### src/rtl/div16.sv
// div16: sequential 16-bit unsigned restoring divider, one quotient bit per clock.
// Revision 1.0 - initial release.
`default_nettype none

module div16 (
   input  logic        clock,
   input  logic        reset,
   input  logic [1:0]  op,
   input  logic [15:0] a,
   input  logic [15:0] b,
   output logic [31:0] out,
   output logic        ready
);

   localparam logic [1:0] C_DIV_OP   = 2'b11;
   localparam logic [4:0] C_LAST_ITR = 5'd15;

   typedef enum logic [1:0] {
      S_IDLE = 2'd0,
      S_RUN  = 2'd1,
      S_DONE = 2'd2
   } state_t;

   state_t      state_q;
   logic [4:0]  count_q;
   logic [15:0] divisor_q;
   logic [15:0] quot_q;
   logic [16:0] rem_q;

   logic        div_op;
   logic [16:0] shift_d;
   logic [16:0] trial_d;
   logic        unused_rem_msb;

   assign div_op  = (op == C_DIV_OP);
   assign shift_d = {rem_q[15:0], quot_q[15]};
   assign trial_d = shift_d - {1'b0, divisor_q};

   // rem_q[16] stays zero after every iteration; it only exists as the trial borrow width.
   assign unused_rem_msb = rem_q[16];

   always_ff @(posedge clock or posedge reset) begin
      if (reset) begin
         state_q   <= S_IDLE;
         count_q   <= 5'd0;
         divisor_q <= 16'd0;
         quot_q    <= 16'd0;
         rem_q     <= 17'd0;
      end else begin
         case (state_q)
            S_IDLE: begin
               if (div_op) begin
                  divisor_q <= b;
                  quot_q    <= a;
                  rem_q     <= 17'd0;
                  count_q   <= 5'd0;
                  state_q   <= S_RUN;
               end
            end
            S_RUN: begin
               if (!div_op) begin
                  state_q <= S_IDLE;
               end else begin
                  if (!trial_d[16]) begin
                     rem_q  <= trial_d;
                     quot_q <= {quot_q[14:0], 1'b1};
                  end else begin
                     rem_q  <= shift_d;
                     quot_q <= {quot_q[14:0], 1'b0};
                  end
                  count_q <= count_q + 5'd1;
                  if (count_q == C_LAST_ITR) begin
                     state_q <= S_DONE;
                  end
               end
            end
            S_DONE: begin
               if (!div_op) begin
                  state_q <= S_IDLE;
               end
            end
            default: state_q <= S_IDLE;
         endcase
      end
   end

   // Gated by op and reset so both outputs drop without waiting for an edge.
   assign ready = (state_q == S_DONE) & div_op & ~reset;
   assign out   = ready ? {rem_q[15:0], quot_q} : 32'h0;

endmodule

`default_nettype wire
### config.mk
export PLATFORM = ihp-sg13g2
export DESIGN_NAME = div16
export DESIGN_NICKNAME = d
export VERILOG_FILES = /design/src/rtl/div16.sv
export SDC_FILE = /design/constraint.sdc
export NUM_CORES = 1
export LEC_CHECK = 0
export BUFFER_PORTS_ARGS = -buffer_cell sg13g2_buf_2
export CORE_ASPECT_RATIO = 0.6
export CORE_MARGIN = 20
export CORE_UTILIZATION = 49
export DETAILED_ROUTE_END_ITERATION = 7
export HOLD_SLACK_MARGIN = 0.15
export PLACE_DENSITY = 0.83
export SYNTH_ARGS = -nofsm -noshare
export SYNTH_HDL_FRONTEND = slang
export SYNTH_SLANG_ARGS = --single-unit
export TNS_END_PERCENT = 20
### constraint.sdc
create_clock -name clock -period 3.3 [get_ports clock]
set_input_delay 0.165 -clock clock [delete_from_list [all_inputs] [get_ports clock]]
set_output_delay 0.165 -clock clock [all_outputs]
set_load 0.01 [all_outputs]
==> results of run 1 <==
==> cell type report <==
type / instances / share of cell area (%)
Multi-Input combinational cell: 347 / 47.0
Sequential cell: 55 / 35.8
Timing Repair Buffer: 114 / 13.0
Clock buffer: 9 / 2.82
Inverter: 17 / 1.26
Clock inverter: 1 / 0.0724
==> routing by layer <==
layer   GRT usage (%)  up-vias  share of wire, %
Metal1              -     1797                 -
Metal4         0.0353        0               2.4
Metal2           17.4     1595                51
Metal5              0        -                 0
Metal3           12.8       81                47
==> sequential cells by signal, indices dropped and copies added (netlist names) <==
signal,count
quot_q,16
state_q,2
count_q,5
divisor_q,16
rem_q,16
==> layout by cell type, fill, tap and decap left out, types with 2 or more instances in the layout <==
master,synthesis,layout
buf_2,2,69
dfrbpq_1,55,55
nand2_1,49,49
and2_1,49,49
buf_1,28,42
o21ai_1,36,36
nand3_1,25,25
a21oi_1,24,24
nand4_1,22,22
mux2_1,18,18
inv_1,16,17
nor2_1,16,16
nand2b_1,15,15
or4_1,13,13
nor2b_1,13,13
nor3_1,12,12
xnor2_1,11,11
buf_8,8,9
a221oi_1,5,5
nor4_1,5,5
xor2_1,5,5
and3_1,5,5
a22oi_1,5,5
a21o_1,5,5
or2_1,4,4
nand3b_1,3,3
dlygate4sd3_1,0,3
nor2b_2,2,2
nor4_2,2,2
==> worst min path at each step <==
stage | startpoint | end | slack (ns) | cells past startpoint
floorplan | b[14] | divisor_q[14] | 0.26 | 2
global placement | quot_q[7] | quot_q[7] | 0.29 | 2
detailed placement | quot_q[7] | quot_q[7] | 0.29 | 2
CTS | b[1] | divisor_q[1] | 0.16 | 2
global route | b[1] | divisor_q[1] | 0.16 | 2
finish | b[7] | divisor_q[7] | 0.17 | 2
==> worst register-to-register path: cells and delay by family (launching register included) <==
| family | cells | stage delay (ns) |
|---|---|---|
| flip-flops | 1 | 0.20 |
| buffers and inverters | 3 | 0.52 |
| AND/OR/NAND/NOR | 9 | 1.45 |
| AO/OA/AOI/OAI | 2 | 0.41 |
==> kinds of logic after synthesis <==
family                    share of synthesized area [%]
and+or+nand+nor                                    32.7
AOI/OAI and AO/OA                                  11.0
buffers and inverters                              8.51
DFF                                                39.6
muxes                                              4.80
xor gates and xnor gates                           3.41
==> through the flow <==
| step | util, % | cell area [um2] | hold WS [ns] | instances | setup WS, ns |
|---|---|---|---|---|---|
| floorplan | - | 6800 | 0.261 | 460 | 1.28 |
| global placement | 55.0 | 7250 | 0.288 | 530 | 0.824 |
| detailed placement | 55.0 | 7250 | 0.288 | 530 | 0.655 |
| CTS | 57.0 | 7520 | 0.159 | 543 | 0.636 |
| global route | 57.0 | 7520 | 0.160 | 543 | 0.321 |
| finish | 57.0 | 7520 | 0.174 | 543 | 0.597 |
==> power by group through the flow <==
stage / combinational [mW] / sequential (mW) / clock (mW)
CTS: 0.381 / 1.11 / 0.371
detailed placement: 0.377 / 1.12 / 0
global placement: 0.357 / 1.11 / 0
floorplan: 0.398 / 1.08 / 0
finish: 0.386 / 1.11 / 0.360
global route: 0.426 / 1.12 / 0.394
==> summary.md, run 1 <==
| Metric | Value |
|---|---|
| Status | `finished, final reports clean` |
| Synth cell count leaders | `55 x dfrbpq_1, 49 x and2_1, 49 x nand2_1, 36 x o21ai_1, 28 x buf_1` |
| Leak | `395 nW` |
| Clock skew | `0.00410 ns` |
| Syn_area_per_cell | `14.8 um2` |
| Area growth from synthesis to layout | `10.5%` |
| ANT cells | `0` |
| Cell with the most instances after synthesis | `dfrbpq_1` |
| Comb power frac | `20.8%` |
| Wire length on Metal2 | `6.97 mm` |
| R2R cell count | `14` |
| Final total power | `1.86 mW` |
| # resized after CTS | `0` |
| Reg-to-Reg End | `rem_q[9]` |
| CTS H-tree lvls | `3` |
| Area contributors post-synth | `dfrbpq_1 40%, and2_1 6.5%, nand2_1 5.2%, mux2_1 4.8%, o21ai_1 4.8%` |
| RSZ-0062 raised after global routing | `false` |
| Most frequent CP cell | `nand4_1` |
| Number of port buffers | `68` |
| Overflow after GRT | `0` |
| Critical Path Slowest Stage Cell | `nor4_2` |
| Final wirelength | `13.8 mm` |
| Worst-skew pair later-pin latency | `0.18 ns` |
| Share of total power in the clock network | `19.4%` |
| Vias per cell | `6.40` |
| WL per Instance | `25.4 um` |
| Initial antenna violation count | `0` |
| Most used DFF post-synth | `dfrbpq_1` |
| Hold Buf Count CTS | `3` |
| Setup TNS | `0 ns` |
| Top cell type's share of synthesized area | `39.6%` |
| Family with the most delay on the worst path | `simple AND/OR/NAND/NOR gates` |
| Max-Slew Margin vs Limit | `76.9%` |
| Yosys warns | `1` |
| Cell-internal power | `1.40 mW` |
| Crit path buffers/inverters | `3` |
| First-pass GRT wire length | `22.0 mm` |
| I/O Pins | `69` |
| Yosys cell types | `34` |
| Well tap count | `0` |
| Max incr delay on CP | `0.28 ns` |
| Filler cells | `738` |
| DR iter-0 viols | `276` |
| PwrDens | `247 mW/mm2` |
| CTS tree | `done` |
| Ratio of cells with drive above 1 in the final layout | `15.7%` |
| # Post-CTS Setup Buffers | `0` |
| Sink Count | `55` |
| FP Rows | `23` |
| Worst hold path type | `in2reg` |
| CP Cell Sequence | `buf_1 > or2_1 > a221oi_1 > nor4_1 > a221oi_1 > nand3b_1 > nand4_1 > nand4_1 > and3_1 > nor4_2 > buf_1 > buf_1 > nand4_1 > nand4_1` |
| Setup crit start kind | `flip-flop` |
| Routability Congestion | `0.502` |
| Dpl hpwl | `11.3 mm` |
| Yosys top cell by area | `dfrbpq_1` |
| Fin crit period | `2.70 ns` |
| Psw | `0.455 mW` |
| Die Width | `192 um` |
| Root Buffer | `buf_8` |
| Synth Cell Area | `0.00680 mm2` |
| Register-to-register setup slack | `0.60 ns` |
| Sequential share of the synthesized area | `39.6%` |
| Total GRT Usage | `7.47%` |
| Via count of the routed design | `3,473` |
| Metal3 Wirelength | `6.50 mm` |
| Peak VDD IR | `3260 uV` |
| Routed wl Metal4 | `336 um` |
| Die Y | `131 um` |
| Setup CP Type | `reg2reg` |
| Critical Path AT | `2.76 ns` |
| DRC Markers | `0` |
| DRT antenna net count | `0` |
| Max-fanout violation count | `0` |
| Critical path depth | `14` |
| Area of the multi-input gates | `0.00353 mm2` |
| CP startpoint | `rem_q[1]` |
| Clock transition at path regs | `0.03 ns` |
| Die area | `0.0252 mm2` |
| Slew @ Worst Pin | `0.578 ns` |
| Syn_nets | `496` |
| Maximum Capacitance Violations | `0` |
| CTS Buf Count | `9` |
| Synth Register Bits | `55` |
| Final hold viol count | `0` |
| Slew Viols, Final | `0` |
| Seq pwr share | `59.9%` |
| Nets | `580` |
| Initial Util | `51.6%` |
| # setup viols final | `0` |
| RR Startpoint | `rem_q[1]` |
| Fmax | `370 MHz` |
| Final critical-path share of the clock period | `81.9%` |
| Pre-antenna DRT Iters | `6` |
| Largest net degree at the start of global routing | `9` |
| Core footprint | `0.0132 mm2` |
| Worst setup EP type | `flip-flop` |
| Worst endpoint required time | `3.36 ns` |
| Clock Path Buffers | `2` |
| Sequential Area | `0.00269 mm2` |
| CP max FO | `8` |
| Switching Fraction | `24.5%` |
| Synthesized netlist cell count | `460` |
| Number of global-route vias before repair | `3,533` |
| Worst setup path endpoint | `rem_q[9]` |
Power figures use the tool's default switching activity.
==> inputs of run 2 (changes only) <==
==> constraint.sdc (replaced) <==
create_clock -name clock -period 2.8 [get_ports clock]
set_input_delay 0.14 -clock clock [delete_from_list [all_inputs] [get_ports clock]]
set_output_delay 0.14 -clock clock [all_outputs]
set_load 0.01 [all_outputs]
==> run 2 against run 1 <==
Clock-buffer cell count did not move. Sequential power rose by 18%. Clock power rose by 19%. Register-to-register slack got worse by 0.47 ns. Routed wire length rose by 3.9%. Critical path depth fell by 2. Critical endpoint is now rem_q[2].
==> summary.md, run 2 (synthesis gave the netlist of run 1 again) <==
| Metric | Value |
|---|---|
| Status | `finished, final reports clean` |
| Final wirelength | `14.3 mm` |
| Clock Path Buffers | `2` |
| # setup viols final | `0` |
| Worst hold path type | `in2reg` |
| Dpl hpwl | `11.4 mm` |
| Setup CP Type | `reg2reg` |
| CTS Buf Count | `9` |
| Slew Viols, Final | `0` |
| DRT antenna net count | `0` |
| Commonest non-fill, non-tap cell in the layout | `buf_2` |
| First-pass GRT wire length | `22.3 mm` |
| Non-Filler Instances | `556` |
| Number of global-route vias before repair | `3,507` |
| Setup WS post-layout | `0.132 ns` |
| Most frequent CP cell | `nand4_1` |
| DRC Markers | `0` |
| Worst-skew pair later-pin latency | `0.18 ns` |
| Fmax | `375 MHz` |
| Die Width | `192 um` |
| Max-fanout violation count | `0` |
| Register-to-register setup slack | `0.13 ns` |
| Hold_sp | `op[0]` |
| Nets | `593` |
| CP Cell Sequence | `nand2b_1 > a221oi_1 > nor4_1 > a221oi_1 > nand3b_1 > nand4_1 > nand4_1 > and3_1 > nor4_2 > buf_2 > or4_1 > nand4_1` |
| GR peak layer | `Metal2` |
| Sequential Area | `0.00269 mm2` |
| Worst endpoint required time | `2.82 ns` |
| Total GRT Usage | `7.61%` |
| Vias per cell | `6.31` |
| Peak VDD IR | `7530 uV` |
| Root Buffer | `buf_8` |
| Leak | `381 nW` |
| RR Startpoint | `rem_q[0]` |
| Initial Util | `51.6%` |
| Critical Path AT | `2.69 ns` |
| CP max FO | `8` |
| Initial antenna violation count | `0` |
| Worst setup EP type | `flip-flop` |
| RSZ-0062 raised after global routing | `false` |
| # Post-CTS Setup Buffers | `0` |
| Maximum Capacitance Violations | `0` |
| Area growth from synthesis to layout | `13.7%` |
| Clock transition at path regs | `0.03 ns` |
| Pre-CTS setup slack | `0.246 ns` |
| Filler cells | `745` |
| Largest net degree at the start of global routing | `9` |
| Area of the multi-input gates | `0.00353 mm2` |
| WL per Instance | `25.8 um` |
| # resized after CTS | `0` |
| GR Util Metal2 | `18.3%` |
| Via count of the routed design | `3,506` |
| Metal3 track demand over resource | `12.7%` |
| Core footprint | `0.0132 mm2` |
| Setup crit start kind | `flip-flop` |
| FP Rows | `23` |
| Die Y | `131 um` |
| Hold_ws | `0.162 ns` |
| PwrDens | `286 mW/mm2` |
| Critical Path Slowest Stage Cell | `nor4_2` |
| Pre-antenna DRT Iters | `4` |
| Setup TNS | `0 ns` |
| Most frequent cells in the layout | `71 x buf_2, 55 x dfrbpq_1, 49 x nand2_1, 49 x and2_1, 40 x buf_1` |
| I/O Pins | `69` |
| Final critical-path share of the clock period | `95.3%` |
| Overflow after GRT | `0` |
| Die area | `0.0252 mm2` |
| Hold EP | `state_q[1]` |
| R2R cell count | `12` |
| Largest regs | `divisor_q (16), quot_q (16), rem_q (16)` |
| CTS tree | `done` |
| Routability Congestion | `0.518` |
| Cells on Worst Hold Path | `3` |
| Max incr delay on CP | `0.33 ns` |
| Max-Slew Margin vs Limit | `80.4%` |
| Ratio of cells with drive above 1 in the final layout | `15.6%` |
| Dpl cells | `530` |
| Final hold viol count | `0` |
| Sink Count | `55` |
| Final core occ | `58.6%` |
| Reg-to-Reg End | `rem_q[2]` |
| Clock skew | `0.00342 ns` |
| DR iter-0 viols | `203` |
| ANT cells | `0` |
| Number of port buffers | `68` |
| Well tap count | `0` |
| Fin crit period | `2.67 ns` |
| CTS H-tree lvls | `3` |
| Slew @ Worst Pin | `0.491 ns` |
| Global Route Metal4 Usage | `0%` |
run 2: changes by cell type in the layout (fill, tap and decap cells not counted), sizes merged:
cell,delta
dlygate4sd3,+13
run 2: report_power, final:
part | switching [mW] | internal [mW]
logic | 0.258 | 0.214
registers | 0.0982 | 1.21
clock network | 0.189 | 0.238
total | 0.546 | 1.67
run 2: timing repair:
action                                  CTS  global route
hold buffers                             14             2
hold endpoints to repair                 14             2
endpoints found under the setup margin    0             2
run 2: how the worst max path moves through the flow:
stage               slack (ns)        end          from
finish                    0.13   rem_q[2]      rem_q[0]
global route             0.004  quot_q[0]  divisor_q[1]
CTS                       0.18   rem_q[2]  divisor_q[1]
detailed placement        0.25   rem_q[1]  divisor_q[1]
global placement          0.41   rem_q[2]      rem_q[0]
floorplan                 0.78   rem_q[1]      rem_q[1]
run 2: stage by stage:
stage / instance area (um2) / power (mW)
global placement: 7250 / 1.74
CTS: 7700 / 2.21
finish: 7730 / 2.21
global route: 7730 / 2.30
detailed placement: 7250 / 1.77
floorplan: 6800 / 1.74
run 2: per-layer routing:
metal	vias to the layer above	wire, um
Metal1	1820	-
Metal4	4	394
Metal2	1583	7370
Metal5	-	22
Metal3	99	6550
run 2: critical path, delay by kind of cell (launching register included):
family          cells  cell delay (ns)
compound gates      2             0.47
buf+inv             1             0.22
simple gates        9             1.60
flops               1             0.22
run 2: final cells by class:
type	instances	share of cell area, %
multi-input combinational	347	45.7
sequential	55	34.8
timing repair buffer	127	15.5
clock buffer	9	2.75
inverter	17	1.22
clock inverter	1	0.0704
==> inputs of run 3 (changes only) <==
--- a/config.mk
+++ b/config.mk
@@ -6,12 +6,13 @@
 export NUM_CORES = 1
 export LEC_CHECK = 0
 export BUFFER_PORTS_ARGS = -buffer_cell sg13g2_buf_2
+export CAP_MARGIN = 5
 export CORE_ASPECT_RATIO = 0.6
 export CORE_MARGIN = 20
-export CORE_UTILIZATION = 49
+export CORE_UTILIZATION = 40
 export DETAILED_ROUTE_END_ITERATION = 7
 export HOLD_SLACK_MARGIN = 0.15
-export PLACE_DENSITY = 0.83
+export PLACE_DENSITY = 0.72
 export SYNTH_ARGS = -nofsm -noshare
 export SYNTH_HDL_FRONTEND = slang
 export SYNTH_SLANG_ARGS = --single-unit
==> constraint.sdc (replaced) <==
create_clock -name clock -period 2.9 [get_ports clock]
set_input_delay 0.145 -clock clock [delete_from_list [all_inputs] [get_ports clock]]
set_output_delay 0.145 -clock clock [all_outputs]
set_load 0.01 [all_outputs]
==> run 3 against run 2 <==
Die area up 17%. Largest power group unchanged. Core utilization shrank 12 points. Maximum frequency up 0.34%. Clock skew rose by 0.0012 ns. Setup slack improved by 0.11 ns. Clock power decreased by 3%. Critical path type unchanged. Sequential share of layout area rose by 0.15 points.
==> summary.md, run 3 (synthesis gave the netlist of run 1 again) <==
| Metric | Value |
|---|---|
| # resized after CTS | `0` |
| Clock Path Buffers | `2` |
| Die area | `0.0294 mm2` |
| Maximum Capacitance Violations | `0` |
| Sequential Area | `0.00269 mm2` |
| Final hold viol count | `0` |
| RSZ-0062 raised after global routing | `false` |
| DR iter-0 viols | `159` |
| Initial antenna violation count | `0` |
| Largest regs | `divisor_q (16), quot_q (16), rem_q (16)` |
| Largest net degree at the start of global routing | `9` |
| CTS tree | `done` |
| CP max FO | `8` |
| PwrDens | `277 mW/mm2` |
| Nets | `591` |
| Metal3 Wirelength | `7.00 mm` |
| Core footprint | `0.0165 mm2` |
| # setup viols final | `0` |
| WL per Instance | `25.6 um` |
| First-pass GRT wire length | `22.0 mm` |
| Comb power frac | `21.2%` |
| # Post-CTS Setup Buffers | `0` |
| Hold Buf Count CTS | `13` |
| Commonest non-fill, non-tap cell in the layout | `buf_2` |
| Final total power | `2.13 mW` |
| Vias per cell | `6.30` |
| Fin crit period | `2.66 ns` |
| Register-to-register setup slack | `0.24 ns` |
| DRC Markers | `0` |
| Peak VDD IR | `4920 uV` |
| Worst setup EP type | `flip-flop` |
| Switching Fraction | `24.5%` |
| Area growth from synthesis to layout | `13.2%` |
| Wire length on Metal2 | `6.68 mm` |
| Die Y | `141 um` |
| Leak | `590 nW` |
| Slew Viols, Final | `0` |
| I/O Pins | `69` |
| Worst-skew pair later-pin latency | `0.18 ns` |
| CTS H-tree lvls | `3` |
| Psw | `0.522 mW` |
| Die Width | `208 um` |
| Sink Count | `55` |
| Routability Congestion | `0.507` |
| Seq pwr share | `59.4%` |
| Root Buffer | `buf_8` |
| Most frequent cells in the layout | `71 x buf_2, 55 x dfrbpq_1, 49 x nand2_1, 49 x and2_1, 40 x buf_1` |
| Max-fanout violation count | `0` |
| Hold_ws | `0.168 ns` |
| Setup TNS | `0 ns` |
| Worst hold path type | `in2reg` |
| Worst endpoint required time | `2.94 ns` |
| Status | `finished, final reports clean` |
| Filler cells | `1,012` |
| Clock skew | `0.00465 ns` |
| FP Rows | `26` |
| Total GRT Usage | `6.46%` |
| Max-Slew Margin vs Limit | `75.8%` |
| Slew @ Worst Pin | `0.608 ns` |
| Final wirelength | `14.2 mm` |
| Share of total power in the clock network | `19.4%` |
| Setup crit start kind | `flip-flop` |
| DRT antenna net count | `0` |
| Ratio of cells with drive above 1 in the final layout | `15.7%` |
| Number of global-route vias before repair | `3,583` |
| Number of port buffers | `68` |
| Pre-antenna DRT Iters | `4` |
| CTS Buf Count | `9` |
| Well tap count | `0` |
| Area of the multi-input gates | `0.00353 mm2` |
| Clock transition at path regs | `0.03 ns` |
| Cell-internal power | `1.61 mW` |
| Critical Path AT | `2.70 ns` |
| ANT cells | `0` |
| Fmax | `376 MHz` |
| Overflow after GRT | `0` |
| Final critical-path share of the clock period | `91.7%` |
| Routed wl Metal4 | `412 um` |
| Setup CP Type | `reg2reg` |
| Via count of the routed design | `3,490` |
| Initial Util | `41.2%` |
| Dpl hpwl | `11.4 mm` |
run 3: worst paths after layout:
path,from,endpoint,cells after the start
worst min register to register,quot_q[1],quot_q[1],2
min in group asynchronous,reset,state_q[1],2
worst max-delay path,divisor_q[1],rem_q[9],13
worst max register to register,divisor_q[1],rem_q[9],13
max in group asynchronous,reset,rem_q[7],5
worst min-delay path,b[10],divisor_q[10],2
run 3: through the flow:
stage | cells | utilization (%) | instance area [um2] | worst slack (ns)
2_1_floorplan | 460 | - | 6800 | 0.876
3_3_place_gp | 530 | 43.9 | 7250 | 0.502
3_5_place_dp | 530 | 43.9 | 7250 | 0.310
4_1_cts | 553 | 46.5 | 7680 | 0.295
5_1_grt | 554 | 46.6 | 7700 | 0.0675
6_report | 554 | 46.6 | 7700 | 0.241
run 3: cell type report:
type | instances | area share [%]
clock buffer | 9 | 2.76
clock inverter | 1 | 0.0707
inverter | 17 | 1.23
multi-input combinational | 347 | 45.9
sequential | 55 | 35.0
timing repair buffer | 125 | 15.1
run 3: per-layer routing:
| metal | GRT usage (%) | share of wire [%] | vias to the layer above |
|---|---|---|---|
| Metal1 | - | - | 1821 |
| Metal2 | 14.0 | 47 | 1582 |
| Metal3 | 11.9 | 49 | 81 |
| Metal4 | 0.0768 | 2.9 | 6 |
| Metal5 | 0 | 0.68 | - |
run 3: power by group through the flow:
stage	Clock [mW]	Combinational [mW]	Sequential (mW)
after floorplan	0	0.453	1.22
after global placement	0	0.416	1.27
after detailed placement	0	0.434	1.27
after CTS	0.424	0.448	1.27
after global routing	0.442	0.495	1.28
final	0.413	0.453	1.27
run 3: critical path, stage by stage (launching register included):
cell      delay (ns)
dfrbpq_1        0.23
nand2b_1        0.13
a221oi_1        0.23
nor4_1          0.13
a221oi_1        0.23
nand3b_1        0.24
nand4_1         0.12
nand4_1         0.20
and3_1          0.14
nor4_2          0.31
buf_1           0.20
buf_2           0.14
or4_1           0.12
nand4_1         0.10
